`src/rtl/arb_pkg.sv`:
```
// Shared definitions for the arbitro_sched scheduler slice.
// Contents:
//   state_t    - scheduler FSM encoding (IDLE, SERVE, STALL)
//   MODE_PRIO  - fixed-priority pop arbitration selector
//   MODE_RR    - burst-limited round-robin pop arbitration selector
//   clog2_f    - ceiling log2, usable in constant expressions
//   onehot32   - 32-bit one-hot decode of an index
package arb_pkg;

    typedef enum logic [1:0] {
        IDLE  = 2'b00,
        SERVE = 2'b01,
        STALL = 2'b10
    } state_t;

    localparam int MODE_PRIO = 0;
    localparam int MODE_RR   = 1;

    // Smallest r with 2**r >= n; returns 0 for n <= 1.
    function automatic int clog2_f(input int n);
        int r;
        r = 0;
        while ((1 << r) < n) begin
            r = r + 1;
        end
        return r;
    endfunction

    function automatic logic [31:0] onehot32(input logic [31:0] idx);
        return 32'd1 << idx;
    endfunction

endpackage

```
`src/rtl/arbitro_sched_if.sv`:
```
// Bundle between the class demultiplexer, the per-class FIFO bank and the
// scheduler.
//   master : the scheduler side (consumes demux word and FIFO status,
//            produces pop/push strobes, registered word, drop and debug)
//   slave  : the environment side (demux + FIFO bank)
// Signals:
//   data_in / data_in_valid       demux word and its qualifier
//   arb_empty / arb_almost_full   per-FIFO status
//   arb_pop / arb_push            one-hot-or-zero strobes
//   data_out / drop               registered word and discard pulse
//   grant_idx / state             current grant and FSM state
interface arbitro_sched_if
    import arb_pkg::*;
#(
    parameter int FIFO_UNITS = 4,
    parameter int WORD_SIZE  = 10
);
    localparam int CLASS_BITS = clog2_f(FIFO_UNITS);

    logic [WORD_SIZE-1:0]  data_in;
    logic                  data_in_valid;
    logic [FIFO_UNITS-1:0] arb_empty;
    logic [FIFO_UNITS-1:0] arb_almost_full;
    logic [FIFO_UNITS-1:0] arb_pop;
    logic [FIFO_UNITS-1:0] arb_push;
    logic [WORD_SIZE-1:0]  data_out;
    logic                  drop;
    logic [CLASS_BITS-1:0] grant_idx;
    logic [1:0]            state;

    modport master (
        input  data_in, data_in_valid, arb_empty, arb_almost_full,
        output arb_pop, arb_push, data_out, drop, grant_idx, state
    );

    modport slave (
        output data_in, data_in_valid, arb_empty, arb_almost_full,
        input  arb_pop, arb_push, data_out, drop, grant_idx, state
    );

endinterface

```
`src/rtl/rr_next_sel.sv`:
```
// Cyclic next-set-bit finder.
// Ports:
//   mask     in  FIFO_UNITS  candidate bits (non-empty FIFOs)
//   start    in  CLASS_BITS  search begins at start+1 and wraps; start
//                            itself is the last candidate examined
//   next_idx out CLASS_BITS  first set index found (start when none)
//   valid    out 1           any mask bit set
// With start = FIFO_UNITS-1 this degenerates to a lowest-index priority
// encoder, which is how the fixed-priority mode reuses it.
module rr_next_sel
    import arb_pkg::*;
#(
    parameter int FIFO_UNITS = 4
) (
    input  logic [FIFO_UNITS-1:0]          mask,
    input  logic [clog2_f(FIFO_UNITS)-1:0] start,
    output logic [clog2_f(FIFO_UNITS)-1:0] next_idx,
    output logic                           valid
);
    localparam int CLASS_BITS = clog2_f(FIFO_UNITS);

    logic [CLASS_BITS-1:0] cand;

    // Walk offsets from farthest to nearest so the nearest hit wins; the
    // offset FIFO_UNITS wraps to start itself, covering the single-FIFO case.
    always_comb begin
        next_idx = start;
        valid    = 1'b0;
        cand     = start;
        for (int i = FIFO_UNITS; i >= 1; i--) begin
            cand = start + CLASS_BITS'(i);
            if (mask[cand]) begin
                next_idx = cand;
                valid    = 1'b1;
            end
        end
    end

endmodule

```
`src/rtl/arbitro_sched.sv`:
```
// Pop/push scheduler between the class demultiplexer and FIFO_UNITS
// per-class FIFOs.
// Ports:
//   clk    in  rising-edge clock
//   reset  in  synchronous, active-low reset
//   bus    master modport of arbitro_sched_if (see interface header)
// Pop side: IDLE/SERVE/STALL FSM with fixed-priority (MODE 0) or
// burst-limited round-robin (MODE 1) grant; any almost_full forces STALL,
// left only after RESUME_DLY consecutive clean cycles.
// Push side: class field of data_in decoded to a registered one-hot push,
// or a drop pulse when the target FIFO is almost full.
module arbitro_sched
    import arb_pkg::*;
#(
    parameter int FIFO_UNITS = 4,
    parameter int WORD_SIZE  = 10,
    parameter int MODE       = 0,
    parameter int BURST      = 4,
    parameter int RESUME_DLY = 2
) (
    input  logic            clk,
    input  logic            reset,
    arbitro_sched_if.master bus
);
    localparam int CLASS_BITS = clog2_f(FIFO_UNITS);
    localparam int BURST_W    = clog2_f(BURST + 1);
    localparam int RES_W      = clog2_f(RESUME_DLY + 1);

    state_t                state_q;
    logic [CLASS_BITS-1:0] grant_q;
    logic [BURST_W-1:0]    burst_q;
    logic [RES_W-1:0]      resume_q;

    logic [FIFO_UNITS-1:0] push_q;
    logic [WORD_SIZE-1:0]  data_q;
    logic                  drop_q;

    logic [CLASS_BITS-1:0] sel_start;
    logic [CLASS_BITS-1:0] sel_idx;
    logic                  sel_valid;
    logic [CLASS_BITS-1:0] idle_grant;
    logic [CLASS_BITS-1:0] serve_grant;
    logic [BURST_W-1:0]    serve_burst;
    logic [FIFO_UNITS-1:0] pop_c;
    logic [CLASS_BITS-1:0] push_cls;
    logic [FIFO_UNITS-1:0] push_dec;

    // Fixed priority searches from the top index so the wrap lands on 0 first.
    assign sel_start = (MODE == MODE_PRIO) ? CLASS_BITS'(FIFO_UNITS - 1) : grant_q;

    rr_next_sel #(
        .FIFO_UNITS (FIFO_UNITS)
    ) u_sel (
        .mask     (~bus.arb_empty),
        .start    (sel_start),
        .next_idx (sel_idx),
        .valid    (sel_valid)
    );

    // Candidate grants. Round-robin holds a non-empty grant until the burst
    // budget is used up; burst_q counts pops already taken beyond the first.
    always_comb begin
        idle_grant  = sel_idx;
        serve_grant = sel_idx;
        serve_burst = '0;
        if (MODE == MODE_RR) begin
            if (!bus.arb_empty[grant_q]) begin
                idle_grant = grant_q;
            end
            if (!bus.arb_empty[grant_q] && (burst_q < BURST_W'(BURST - 1))) begin
                serve_grant = grant_q;
                serve_burst = burst_q + BURST_W'(1);
            end
        end
    end

    // Scheduler FSM. Almost_full pre-empts every other transition; STALL exits
    // on the edge where the clean-cycle count reaches RESUME_DLY.
    always_ff @(posedge clk) begin
        if (!reset) begin
            state_q  <= IDLE;
            grant_q  <= '0;
            burst_q  <= '0;
            resume_q <= '0;
        end else if (|bus.arb_almost_full) begin
            state_q  <= STALL;
            resume_q <= '0;
        end else begin
            unique case (state_q)
                IDLE: begin
                    if (sel_valid) begin
                        state_q <= SERVE;
                        grant_q <= idle_grant;
                        burst_q <= '0;
                    end
                end
                SERVE: begin
                    if (!sel_valid) begin
                        state_q <= IDLE;
                    end else begin
                        grant_q <= serve_grant;
                        burst_q <= serve_burst;
                    end
                end
                STALL: begin
                    if (resume_q == RES_W'(RESUME_DLY - 1)) begin
                        state_q  <= IDLE;
                        resume_q <= '0;
                    end else begin
                        resume_q <= resume_q + RES_W'(1);
                    end
                end
                default: begin
                    state_q <= IDLE;
                end
            endcase
        end
    end

    // Pop is qualified by the live empty flag so an empty FIFO is never popped.
    always_comb begin
        pop_c = '0;
        if (state_q == SERVE) begin
            pop_c[grant_q] = ~bus.arb_empty[grant_q];
        end
    end

    assign push_cls = bus.data_in[WORD_SIZE-1 -: CLASS_BITS];
    assign push_dec = FIFO_UNITS'(onehot32(32'(push_cls)));

    // Push path: an all-zero word is the demux idle pattern and is ignored.
    always_ff @(posedge clk) begin
        if (!reset) begin
            push_q <= '0;
            data_q <= '0;
            drop_q <= 1'b0;
        end else begin
            data_q <= bus.data_in;
            if (bus.data_in_valid && (bus.data_in != '0)) begin
                push_q <= push_dec & ~bus.arb_almost_full;
                drop_q <= bus.arb_almost_full[push_cls];
            end else begin
                push_q <= '0;
                drop_q <= 1'b0;
            end
        end
    end

    assign bus.arb_pop   = pop_c;
    assign bus.arb_push  = push_q;
    assign bus.data_out  = data_q;
    assign bus.drop      = drop_q;
    assign bus.grant_idx = grant_q;
    assign bus.state     = state_q;

endmodule

```
`src/flat_wrapper.sv`:
```
// flat-port wrapper written by rule: the top's interface ports become plain ports
module arbitro_sched_flat import arb_pkg::*;
#(
    parameter int FIFO_UNITS = 4,
    parameter int WORD_SIZE  = 10,
    parameter int MODE       = 0,
    parameter int BURST      = 4,
    parameter int RESUME_DLY = 2
)
  (clk, reset, bus_data_in, bus_data_in_valid, bus_arb_empty, bus_arb_almost_full, bus_arb_pop, bus_arb_push, bus_data_out, bus_drop, bus_grant_idx, bus_state);
  arbitro_sched_if #(.FIFO_UNITS(FIFO_UNITS), .WORD_SIZE(WORD_SIZE)) bus_i ();
  input  logic clk;
  input  logic reset;
  input wire logic [$bits(bus_i.data_in)-1:0] bus_data_in;
  input wire logic [$bits(bus_i.data_in_valid)-1:0] bus_data_in_valid;
  input wire logic [$bits(bus_i.arb_empty)-1:0] bus_arb_empty;
  input wire logic [$bits(bus_i.arb_almost_full)-1:0] bus_arb_almost_full;
  output wire logic [$bits(bus_i.arb_pop)-1:0] bus_arb_pop;
  output wire logic [$bits(bus_i.arb_push)-1:0] bus_arb_push;
  output wire logic [$bits(bus_i.data_out)-1:0] bus_data_out;
  output wire logic [$bits(bus_i.drop)-1:0] bus_drop;
  output wire logic [$bits(bus_i.grant_idx)-1:0] bus_grant_idx;
  output wire logic [$bits(bus_i.state)-1:0] bus_state;
  assign bus_i.data_in = bus_data_in;
  assign bus_i.data_in_valid = bus_data_in_valid;
  assign bus_i.arb_empty = bus_arb_empty;
  assign bus_i.arb_almost_full = bus_arb_almost_full;
  assign bus_arb_pop = bus_i.arb_pop;
  assign bus_arb_push = bus_i.arb_push;
  assign bus_data_out = bus_i.data_out;
  assign bus_drop = bus_i.drop;
  assign bus_grant_idx = bus_i.grant_idx;
  assign bus_state = bus_i.state;
  arbitro_sched #(.FIFO_UNITS(FIFO_UNITS), .WORD_SIZE(WORD_SIZE), .MODE(MODE), .BURST(BURST), .RESUME_DLY(RESUME_DLY)) u_core (.clk(clk), .reset(reset), .bus(bus_i));
endmodule
```
`config.mk`:
```
export PLATFORM = ihp-sg13g2
export DESIGN_NAME = arbitro_sched_flat
export DESIGN_NICKNAME = d
export VERILOG_FILES = /design/src/rtl/arb_pkg.sv /design/src/rtl/arbitro_sched_if.sv /design/src/rtl/rr_next_sel.sv /design/src/rtl/arbitro_sched.sv /design/src/flat_wrapper.sv
export SDC_FILE = /design/constraint.sdc
export NUM_CORES = 1
export LEC_CHECK = 0
export ABC_AREA = 1
export BUFFER_PORTS_ARGS = -buffer_cell sg13g2_buf_2
export CAP_MARGIN = 20
export CORE_AREA = 22 22 85 88
export DETAILED_ROUTE_END_ITERATION = 8
export DIE_AREA = 0 0 107 110
export PLACE_DENSITY = 0.76
export SYNTH_ARGS = -nofsm -noshare
export SYNTH_HDL_FRONTEND = slang
export SYNTH_SLANG_ARGS = --single-unit
```
`constraint.sdc`:
```
create_clock -name clk -period 1.3 [get_ports clk]
set_clock_uncertainty 0.1 [all_clocks]
set_input_delay 0.26 -clock clk [delete_from_list [all_inputs] [get_ports clk]]
set_output_delay 0.26 -clock clk [all_outputs]
set_load 0.01 [all_outputs]
```
==> results of run 1 <==
==> cell type report <==
cell class	instances	area [µm²]	share of cell area, %
flip-flops and latches	21	1032	42.21
clock buffers	5	45.36	1.855
repair buffers	50	442.7	18.10
tie cells	21	152.4	6.231
clock inverters	3	16.33	0.6677
inverters	21	127.0	5.193
multi-input cells	70	629.6	25.74
==> how the worst min path moves through the flow <==
stage                                    start                                end  slack (ps)  cells past startpoint
5_1_grt                         bus_data_in[6]  u_core.bus.data_out[6]$_SDFF_PN0_          80                      3
3_3_place_gp   u_core.resume_q[1]$_SDFFE_PP0P_    u_core.resume_q[1]$_SDFFE_PP0P_         170                      1
2_1_floorplan  u_core.resume_q[1]$_SDFFE_PP0P_    u_core.resume_q[1]$_SDFFE_PP0P_         160                      1
3_5_place_dp   u_core.resume_q[1]$_SDFFE_PP0P_    u_core.resume_q[1]$_SDFFE_PP0P_         170                      1
4_1_cts                         bus_data_in[6]  u_core.bus.data_out[6]$_SDFF_PN0_          90                      3
6_report                        bus_data_in[4]  u_core.bus.data_out[4]$_SDFF_PN0_         110                      3
==> where the power goes <==
| group | switching (W) | total [W] | internal [W] |
|---|---|---|---|
| clock | 0.000135 | 0.000219 | 0.0000837 |
| sequential | 0.00000442 | 0.000894 | 0.000890 |
| combinational | 0.0000573 | 0.000104 | 0.0000470 |
==> stage by stage <==
step / total power (W) / hold WS [ps] / worst slack, ps
3_3_place_gp: 0.001006 / 168.0 / 165.6
3_5_place_dp: 0.001009 / 168.0 / 54.89
4_1_cts: 0.001227 / 94.33 / -17.63
5_1_grt: 0.001264 / 83.02 / -68.73
2_1_floorplan: 0.0009557 / 157.2 / 257.1
6_report: 0.001218 / 108.0 / -0.1500
==> metal layers <==
layer,up-vias,part of all wire [%]
Metal1,498,-
Metal2,355,56
Metal3,14,41
Metal4,0,3.0
Metal5,-,0
==> cells in the final DEF (no fill, tap or decap) <==
master / synthesis / final
a22oi_1: 2 / 2
inv_2: 1 / 1
dfrbpq_2: 0 / 2
buf_1: 1 / 6
dfrbpq_1: 21 / 19
a21oi_1: 3 / 3
nor2_2: 4 / 4
nor3_1: 6 / 2
nor2b_1: 6 / 6
nor2_1: 11 / 11
nand3_1: 5 / 5
inv_4: 2 / 2
nand2b_2: 1 / 1
tiehi: 1 / 21
nand2b_1: 3 / 3
nor3_2: 1 / 5
nor4_1: 1 / 1
inv_1: 18 / 21
nand2_1: 23 / 23
o21ai_1: 3 / 3
nand4_1: 1 / 1
buf_2: 0 / 49
==> flip-flops by register name, indices dropped and copies added (netlist names) <==
signal,cells
u_core.bus.data_out,10
u_core.bus.arb_push,4
u_core.bus.grant_idx,2
u_core.bus.state,2
u_core.resume_q,2
u_core.bus.drop,1
==> worst reg2reg max path: stages (launching register included) <==
cell and delay (ps):
dfrbpq_1 190, inv_1 60, nand3_1 160, nor2_2 110
nor2_1 60, nor3_2 60
==> synthesized netlist by cell type, drive strengths merged <==
cell | instances | area [µm²]
nand4 | 1 | 10.89
inv | 21 | 127.0
nand2 | 23 | 166.9
nor4 | 1 | 10.89
a21oi | 3 | 27.22
nor3 | 7 | 70.76
tiehi | 1 | 7.258
a22oi | 2 | 21.70
buf | 1 | 7.258
nand3 | 5 | 45.36
dfrbpq | 21 | 1029
nor2 | 15 | 123.4
o21ai | 3 | 27.22
nor2b | 6 | 54.43
nand2b | 4 | 41.73
==> kinds of logic (layout without fill, tap and decap cells) <==
group | after synthesis | in the layout | share of synthesized area [%]
buffers and inverters | 22 | 79 | 7.582
other | 1 | 21 | 0.4099
AOI/OAI and AO/OA | 8 | 8 | 4.299
DFF | 21 | 21 | 58.10
and+or+nand+nor | 62 | 62 | 29.61
==> repair_timing <==
item / in CTS / in global routing
setup endpoints to repair: 4 / 4
pin swaps: 1 / 1
hold endpoints to repair: 0 / 0
resized for setup: 3 / 3
setup buffers: 4 / 2
gates cloned: 0 / 0
==> results.md, run 1 <==
* Status: finished, violations left
* Failing checks: negative setup slack
* Final Worst Setup Slack at -0.1500 ps
* Metal4 WL at 110 µm
* Slowest CP cell: dfrbpq_2
* Cts bufs inserted at 5
* Drt pass-1 iters at 4
* DRT Wirelength at 3677 µm
* Metal2 wire length at approximately 2100 µm
* Pwr Density at 497.9 nW/µm²
* Most used cell, CP: buf_2
* Syn Area/Cell at 15.53 µm²
* Placed cell count at 177
* Clock-pin slew on the worst setup and hold paths at 70 ps
* Register area share after synthesis at 58.10%
* Count of final setup violators at 1
* Slew Viols, Final at 0
* Max VDD drop at between 8 and 9 mV
* Vias at between 800 and 900
* Routed wl Metal3 at 1494 µm
* Library cells used by synthesis at 20
* Global-route track usage on Metal2 at 11.89%
* Largest net degree at the start of global routing at 8
* Busiest layer in global routing: Metal2
* Vias in the first global route at between 800 and 900
* Crit-path max cell delay at 230 ps
* Synthesis-to-layout area growth at 38.11%
* Critical Path AT at 940 ps
* Leak pwr at around 100 nW
* Worst r2r src: u_core.bus.state[1]$_SDFFE_PN0P_
* Global routing usage on Metal3 at 6.783%
* Synthesized flop and latch total at 21
* Number of well taps at 0
* Max-cap violations at 0
* Drt wl/cell at 19.25 µm
* CTS Buffer Depth at 2
* Endpoints failing hold at 0
* Synth Warn # at 1
* CP startpoint kind: flip-flop
* Fin area at 2446 µm²
* Initial antenna violation count at 0
* Syn Std Cell Area at approximately 1800 µm²
* CTS sink cnt at 21
* Port bufs at 43
* Vias/cell at 4.539
* Nets at ~210
* Cell chain of the critical path: inv_4, nand3_1, nand4_1, buf_2, nor3_2, buf_2
* Initial core utilization at a little over two fifths
* Non-filler cells, final at ~190
* Fmax at 769.1 MHz
* Worst R2R End: u_core.bus.grant_idx[0]$_SDFFE_PN0P_
* Critical Path Sink: bus_arb_pop[2]
* FP Rows at 17
* Reg-to-reg slack, setup at 460 ps
* Hold crit path type: input port to flip-flop
* Worst Path Max Fanout at 4
* Final Cycle Share at 100.0%
* Global Route Usage Sum at under 10%
* Core region area at 4041 µm²
* Die Wd at 107 µm
* Final ANT Viol Nets at 0
* Final min period at 1300 ps
* Max-fanout violation count at 0
* Top cell family by delay on the critical path: buffers and inverters
* HPWL Detailed at 3138 µm
* Ant. Diodes at 0
* CTS tree: built
* Final Util at 60.53%
* Clock Tree Root: buf_2
* Die Y-Extent at 110 µm
* First-pass GRT wire length at 5464 µm
* CP required at 940 ps
* Ports at 44
* DIE AREA at ~12000 µm²
* Crit path capture type: primary output
* Placed cell area at around 2300 µm²
* Critical Path Stages at 6
* Initial DRC Count at 60
* CP Class: flip-flop to primary output
* CP bufs+invs at 3
* RSZ-0062 raised after global routing: true
* Worst-Skew Late Latency at 190 ps
* FILL cells at roughly 250
* Global route total overflow at 0
* Share of layout cells above drive strength 1 at 33.51%
* Htree depth at 2
* Register-to-Register Path Depth at 5
* Slew HR at 93.00%
* DRC Markers at 0
* # hold bufs at CTS at 0
* Worst-Margin Slew at 175.5 ps
* Placer Congestion at 0.5513
* Worst setup path start: u_core.bus.grant_idx[1]$_SDFFE_PN0P_
* Final TNS setup at -0.1500 ps
* Global-route track usage on Metal4 at 0%
* Cells after synthesis at 114
Power figures use the tool's default switching activity.
==> run 2: changes to the inputs <==
--- a/config.mk
+++ b/config.mk
@@ -8,10 +8,12 @@
 export ABC_AREA = 1
 export BUFFER_PORTS_ARGS = -buffer_cell sg13g2_buf_2
 export CAP_MARGIN = 20
-export CORE_AREA = 22 22 85 88
+export CELL_PAD_IN_SITES_DETAIL_PLACEMENT = 1
+export CELL_PAD_IN_SITES_GLOBAL_PLACEMENT = 2
+export CORE_MARGIN = 22
+export CORE_UTILIZATION = 31
 export DETAILED_ROUTE_END_ITERATION = 8
-export DIE_AREA = 0 0 107 110
-export PLACE_DENSITY = 0.76
+export PLACE_DENSITY_LB_ADDON = 0.1
 export SYNTH_ARGS = -nofsm -noshare
 export SYNTH_HDL_FRONTEND = slang
 export SYNTH_SLANG_ARGS = --single-unit
==> run 2 against run 1 <==
The flow now finishes without violations; maximum frequency rose by 1.2%; worst hold slack improved by 12 ps; wire length up 11%; clock power is 34% higher; power increased by 6.7%; highest routed layer unchanged.
==> results.md, run 2 (same netlist as run 1, synthesis figures left out) <==
* Crit path capture type: primary output
* Largest register FFs at 10 (unchanged)
* Combinational share of power at 8.2% (-0.4 points)
* Initial antenna violation count at 0 (unchanged)
* Port bufs at 43 (unchanged)
* CP startpoint kind: flip-flop
* Final min period at 1284 ps (-15.94 ps)
* Final ANT Viol Nets at 0 (unchanged)
* Slew Viols, Final at 0 (unchanged)
* First-pass GRT wire length at 5932 µm (+8.6%)
* Clock-pin slew on the worst setup and hold paths at 50 ps (-20 ps)
* Vias in the first global route at 932 (+8.4%)
* Total chip power at 0.001300 W (+6.7%)
* Leak pwr at 172.7 nW (+66%)
* Share of layout cells above drive strength 1 at 33.16% (-0.35 points)
* Count of final setup violators at 0 (-1)
* Final Worst Setup Slack at 15.79 ps (+15.94 ps)
* Max-fanout violation count at 0 (unchanged)
* RSZ-0062 raised after global routing: true
* Die Y-Extent at 119.6 µm (+8.7%)
* CTS sink cnt at 21 (unchanged)
* Vias/cell at 4.518 (-0.47%)
* Endpoints failing hold at 0 (unchanged)
* Min-delay src: bus_data_in[1]
* Clock Tree Root: buf_4
* Sw Ratio at 16.07% (-0.12 points)
* Hold crit path type: input port to flip-flop
* Hold_ws at 120.1 ps (+12.10 ps)
* Most common cell after layout, fill and taps aside: buf_2
* CTS tree: built
* Max-cap violations at 0 (unchanged)
* Critical Path AT at 920 ps (-20 ps)
* DIE AREA at 14300 µm² (+21%)
* Worst setup path start: u_core.bus.grant_idx[0]$_SDFFE_PN0P_
* FP Rows at 19 (+2)
* Metal2 wire length at 2286 µm (+10%)
* # hold bufs at CTS at 0 (unchanged)
* Initial core utilization at 32.72% (-11 points)
* Clock power share at 22.6% (+4.6 points)
* Drt pass-1 iters at 3 (-1)
* Max VDD drop at 3.067 mV (-64%)
* Vias at 872 (+0.58%)
* Placer Congestion at 0.5369 (-2.6%)
* Reg power frac at 69.2% (-4.2 points)
* Final Cycle Share at 98.79% (-1.2 points)
* Number of well taps at 0 (unchanged)
* Commonest non-fill, non-tap cells in the layout: buf_2 (44), nand2_1 (23), inv_1 (21), tiehi (21), dfrbpq_1 (19)
* Metal4 WL at 8 µm (-93%)
* Worst-Margin Slew at 165.9 ps (-9.573 ps)
* Global route total overflow at 0 (unchanged)
* Non-filler cells, final at 193 (+1.0%)
* DRC Markers at 0 (unchanged)
* Ant. Diodes at 0 (unchanged)
* Dpl ws at 84.16 ps (+29.27 ps)
* Ports at 44 (unchanged)
* Core region area at 5412 µm² (+34%)
* Cts bufs inserted at 5 (unchanged)
* Slew HR at 93.38% (+0.38 points)
* Reg-to-reg slack, setup at 480 ps (+20 ps)
* Hold depth at 3 (unchanged)
* Fmax at 778.7 MHz (+1.2%)
* Drt wl/cell at 21.12 µm (+9.7%)
* Placed cell area at 2306 µm² (unchanged)
* CP Class: flip-flop to primary output
* Worst r2r src: u_core.bus.state[1]$_SDFFE_PN0P_
* Fin area at 2488 µm² (+1.7%)
* CP required at 940 ps (about the same)
* Routed wl Metal3 at 1781 µm (+19%)
* Worst-Skew Late Latency at 190 ps (about the same)
* HPWL Detailed at 3350 µm (+6.8%)
* Worst Path Max Fanout at 6 (+2)
* Die Wd at 119.6 µm (+12%)
* Initial DRC Count at 35 (-42%)
* Nets at 213 (+0.95%)
* DRT Wirelength at 4077 µm (+11%)
* Register-to-Register Path Depth at 5 (unchanged)
* Global Route Usage Sum at 4.040% (-0.49 points)
* Top Metal Used: Metal4
* Htree depth at 2 (unchanged)
* Hold endpoint: u_core.bus.data_out[1]$_SDFF_PN0_
* Switch Pwr at 0.0002088 W (+5.9%)
* Worst R2R End: u_core.bus.grant_idx[0]$_SDFFE_PN0P_
* Placed cell count at 177 (unchanged)
* P_int at 0.001091 W (+6.9%)
* CTS Buffer Depth at 2 (unchanged)
* Synthesis-to-layout area growth at 40.47%
* Largest net degree at the start of global routing at 9 (+1)
* Status: complete, no violations
* Pwr Density at 522.4 nW/µm² (+4.9%)
## run 2: changes by cell type in the layout (fill, tap and decap cells not counted)
cell   change
buf_2      -5
buf_4      +5
buf_1      +2
## run 2: repair_timing
item | CTS | global route
endpoints found under the setup margin | 4 | 4
pin swaps | 1 | 2
resized for setup | 3 | 3
setup buffers | 1 | 7
## run 2: per-layer routing
layer / global-route usage [%] / up-vias
Metal5: 0 / -
Metal4: 0 / 0
Metal3: 6.700 / 4
Metal2: 9.848 / 366
Metal1: - / 502
## run 2: cell type report
cell class / instances / area (µm²)
clock inverter: 3 / 16.33
multi-input combinational: 70 / 629.6
clock buffer: 5 / 72.58
timing repair buffer: 52 / 457.2
fill: 415 / 2925
sequential: 21 / 1032
tie: 21 / 152.4
inverter: 21 / 127.0
## run 2: per-stage QoR
step                setup TNS [ps]  util (%)
global placement                 0     42.61
finish                           0     45.96
CTS                         -10.56     44.62
floorplan                        0         -
detailed placement               0     42.61
global route                -109.4     45.96
## run 2: power groups by stage
stage               clock [W]  combinational [W]  sequential [W]
floorplan                   0          0.0000418        0.000914
global placement            0          0.0000997        0.000909
detailed placement          0           0.000102        0.000909
CTS                  0.000309           0.000105        0.000899
global route         0.000332           0.000122        0.000899
finish               0.000294           0.000106        0.000899
## run 2: worst max path at each step
stage                      to  slack (ps)  depth (start not counted)
2_1_floorplan  bus_arb_pop[0]         260                          4
3_3_place_gp   bus_arb_pop[2]         140                          5
3_5_place_dp   bus_arb_pop[2]          80                          5
4_1_cts        bus_arb_pop[1]          -7                          6
5_1_grt        bus_arb_pop[2]         -40                          6
6_report       bus_arb_pop[0]          20                          6
## run 2: worst max-delay path, stage by stage, from the launching register on
cell and delay, ps:
dfrbpq_2 240, inv_4 40, nand3_1 40, nand4_1 110, buf_2 130, nor3_2 90
buf_2 100
==> run 3: changes to the inputs <==
--- a/config.mk
+++ b/config.mk
@@ -6,11 +6,10 @@
 export NUM_CORES = 1
 export LEC_CHECK = 0
 export ABC_AREA = 1
-export BUFFER_PORTS_ARGS = -buffer_cell sg13g2_buf_2
+export BUFFER_PORTS_ARGS = -buffer_cell sg13g2_buf_4
 export CAP_MARGIN = 20
 export CELL_PAD_IN_SITES_DETAIL_PLACEMENT = 1
 export CELL_PAD_IN_SITES_GLOBAL_PLACEMENT = 2
-export CORE_MARGIN = 22
 export CORE_UTILIZATION = 31
 export DETAILED_ROUTE_END_ITERATION = 8
 export PLACE_DENSITY_LB_ADDON = 0.1
==> run 3 against run 2 <==
The flow now finishes with violations (negative setup slack); clock power about the same; core utilization grew 4.2 points; via count fell by 1.9%; combinational power increased by 20%; worst hold slack got worse by 4.5 ps; flip-flop and latch count did not move.
==> results.md, run 3 (same netlist as run 1, synthesis figures left out) <==
* Status: finished, violations left
* Failing checks: negative setup slack
* Worst r2r src: u_core.bus.state[1]$_SDFFE_PN0P_
* CP required at 940 ps (about the same)
* Switch Pwr at 0.0002098 W (+0.49%)
* Share of layout cells above drive strength 1 at 33.68% (+0.52 points)
* Crit path capture type: primary output
* FP Rows at 19 (unchanged)
* Drt wl/cell at 20.25 µm (-4.2%)
* Max VDD drop at 4.549 mV (+48%)
* Combinational share of power at 9.6% (+1.4 points)
* CP startpoint kind: flip-flop
* Die Y-Extent at 110.6 µm (-7.5%)
* Reg power frac at 68.1% (-1.1 points)
* Ports at 44 (unchanged)
* Sw Ratio at 15.87% (-0.20 points)
* Commonest non-fill, non-tap cells in the layout: buf_4 (48), nand2_1 (23), inv_1 (21), tiehi (21), dfrbpq_1 (19)
* Port bufs at 43 (unchanged)
* Slowest CP cell: dfrbpq_2
* Pwr Density at 489.7 nW/µm² (-6.3%)
* Initial DRC Count at 35 (unchanged)
* Worst-Margin Slew at 181.4 ps (+15.54 ps)
* Clock-pin slew on the worst setup and hold paths at 40 ps (about the same)
* Final Worst Setup Slack at -16.15 ps (-31.93 ps)
* Fmax at 759.8 MHz (-2.4%)
* Non-filler cells, final at 190 (-1.6%)
* Placed cell count at 177 (unchanged)
* Count of final setup violators at 2 (+2)
* Worst Path Max Fanout at 5 (-1)
* Worst-Skew Late Latency at 190 ps (about the same)
* Global Route Usage Sum at 4.706% (+0.67 points)
* Vias/cell at 4.500 (-0.40%)
* RSZ-0062 raised after global routing: true
* Critical Path AT at 960 ps (+40 ps)
* Global route total overflow at 0 (unchanged)
* Vias in the first global route at 948 (+1.7%)
* Min-delay src: bus_data_in[1]
* Largest net degree at the start of global routing at 9 (unchanged)
* Largest register FFs at 10 (unchanged)
* CP Class: flip-flop to primary output
* Dpl ws at 86.52 ps (+2.366 ps)
* Vias at 855 (-1.9%)
* DRC Markers at 0 (unchanged)
* Initial core utilization at 32.93% (+0.21 points)
* HPWL Detailed at 3256 µm (-2.8%)
* Max-fanout violation count at 0 (unchanged)
* Leak pwr at 164.4 nW (-4.8%)
* Placer Congestion at 0.5403 (+0.63%)
* Worst setup path start: u_core.bus.grant_idx[1]$_SDFFE_PN0P_
* Cell chain of the critical path: inv_4, nand3_1, nand4_1, buf_2, nor3_2, buf_4
* Slew HR at 92.76% (-0.62 points)
* P_int at 0.001112 W (+2.0%)
* Most common cell after layout, fill and taps aside: buf_4
* CTS tree: built
* Endpoints failing hold at 0 (unchanged)
* Max-cap violations at 0 (unchanged)
* Final ANT Viol Nets at 0 (unchanged)
* Hold crit path type: input port to flip-flop
* Final Cycle Share at 101.2% (+2.5 points)
* Final min period at 1316 ps (+31.93 ps)
* Fin area at 2700 µm² (+8.5%)
* Total chip power at 0.001322 W (+1.7%)
* Clock power share at 22.3% (-0.3 points)
* Number of well taps at 0 (unchanged)
* Htree depth at 2 (unchanged)
* Die Wd at 110.6 µm (-7.5%)
* Placed cell area at 2540 µm² (+10%)
* Core region area at 5378 µm² (-0.64%)
* Clock Tree Root: buf_4
* Synthesis-to-layout area growth at 52.46%
* DIE AREA at 12230 µm² (-14%)
* CTS sink cnt at 21 (unchanged)
* Final TNS setup at -23.75 ps (-23.75 ps)
* Cts bufs inserted at 5 (unchanged)
* First-pass GRT wire length at 6084 µm (+2.6%)
* Ant. Diodes at 0 (unchanged)
* Nets at 210 (-1.4%)
* DRT Wirelength at 3847 µm (-5.6%)
* # hold bufs at CTS at 0 (unchanged)
* CTS Buffer Depth at 2 (unchanged)
* Drt pass-1 iters at 4 (+1)
* Slew Viols, Final at 0 (unchanged)
* Crit-path max cell delay at 220 ps (-20 ps)
* Initial antenna violation count at 0 (unchanged)
[run 3: repair_timing]
| item | 4_1_cts | 5_1_grt |
|---|---|---|
| resized for setup | 2 | 4 |
| setup buffers | 4 | 1 |
| setup endpoints to repair | 4 | 4 |
| pin swaps | 1 | 1 |
| endpoints found under the hold margin | 0 | 0 |
[run 3: power groups by stage]
stage | Clock [W] | Combinational (W) | Sequential (W)
after global routing | 0.000348 | 0.000142 | 0.000899
after CTS | 0.000314 | 0.000127 | 0.000900
after detailed placement | 0 | 0.000124 | 0.000911
after floorplan | 0 | 0.0000418 | 0.000914
after global placement | 0 | 0.000121 | 0.000910
final | 0.000295 | 0.000127 | 0.000900
[run 3: path summary, 6_finish.rpt]
kind                                                             end  cells after the start  slack [ps]
worst max register to register  u_core.bus.grant_idx[0]$_SDFFE_PN0P_                      4         450
worst max-delay path                                  bus_arb_pop[2]                      6         -20
worst min register to register       u_core.resume_q[1]$_SDFFE_PP0P_                      1         190
worst min-delay path               u_core.bus.data_out[1]$_SDFF_PN0_                      3         120
[run 3: layout make-up]
| class | count | area, µm² |
|---|---|---|
| tie | 21 | 152.4 |
| timing repair buffer | 49 | 669.5 |
| sequential | 21 | 1032 |
| multi-input combinational | 70 | 629.6 |
| clock inverter | 3 | 16.33 |
| fill | 387 | 2678 |
| clock buffer | 5 | 72.58 |
| inverter | 21 | 127.0 |
[run 3: worst max-delay path, delay by kind of cell (launching register included)]
| kind | cells | cell delay (ps) |
|---|---|---|
| buffers and inverters | 3 | 290 |
| flip-flops | 1 | 220 |
| AND/OR/NAND/NOR | 3 | 250 |
[run 3: metrics by stage]
step / hold WS, ps / util, %
after floorplan: 157.2 / -
after CTS: 108.6 / 49.53
after global routing: 92.69 / 50.20
final: 115.6 / 50.20
after detailed placement: 176.1 / 47.23
after global placement: 167.3 / 47.23
[run 3: layer usage]
layer / wire length [µm] / vias up / GRT usage (%)
Metal5: 0 / - / 0
Metal2: 2248 / 350 / 12.10
Metal4: 6 / 0 / 0
Metal1: - / 502 / -
Metal3: 1591 / 3 / 7.336
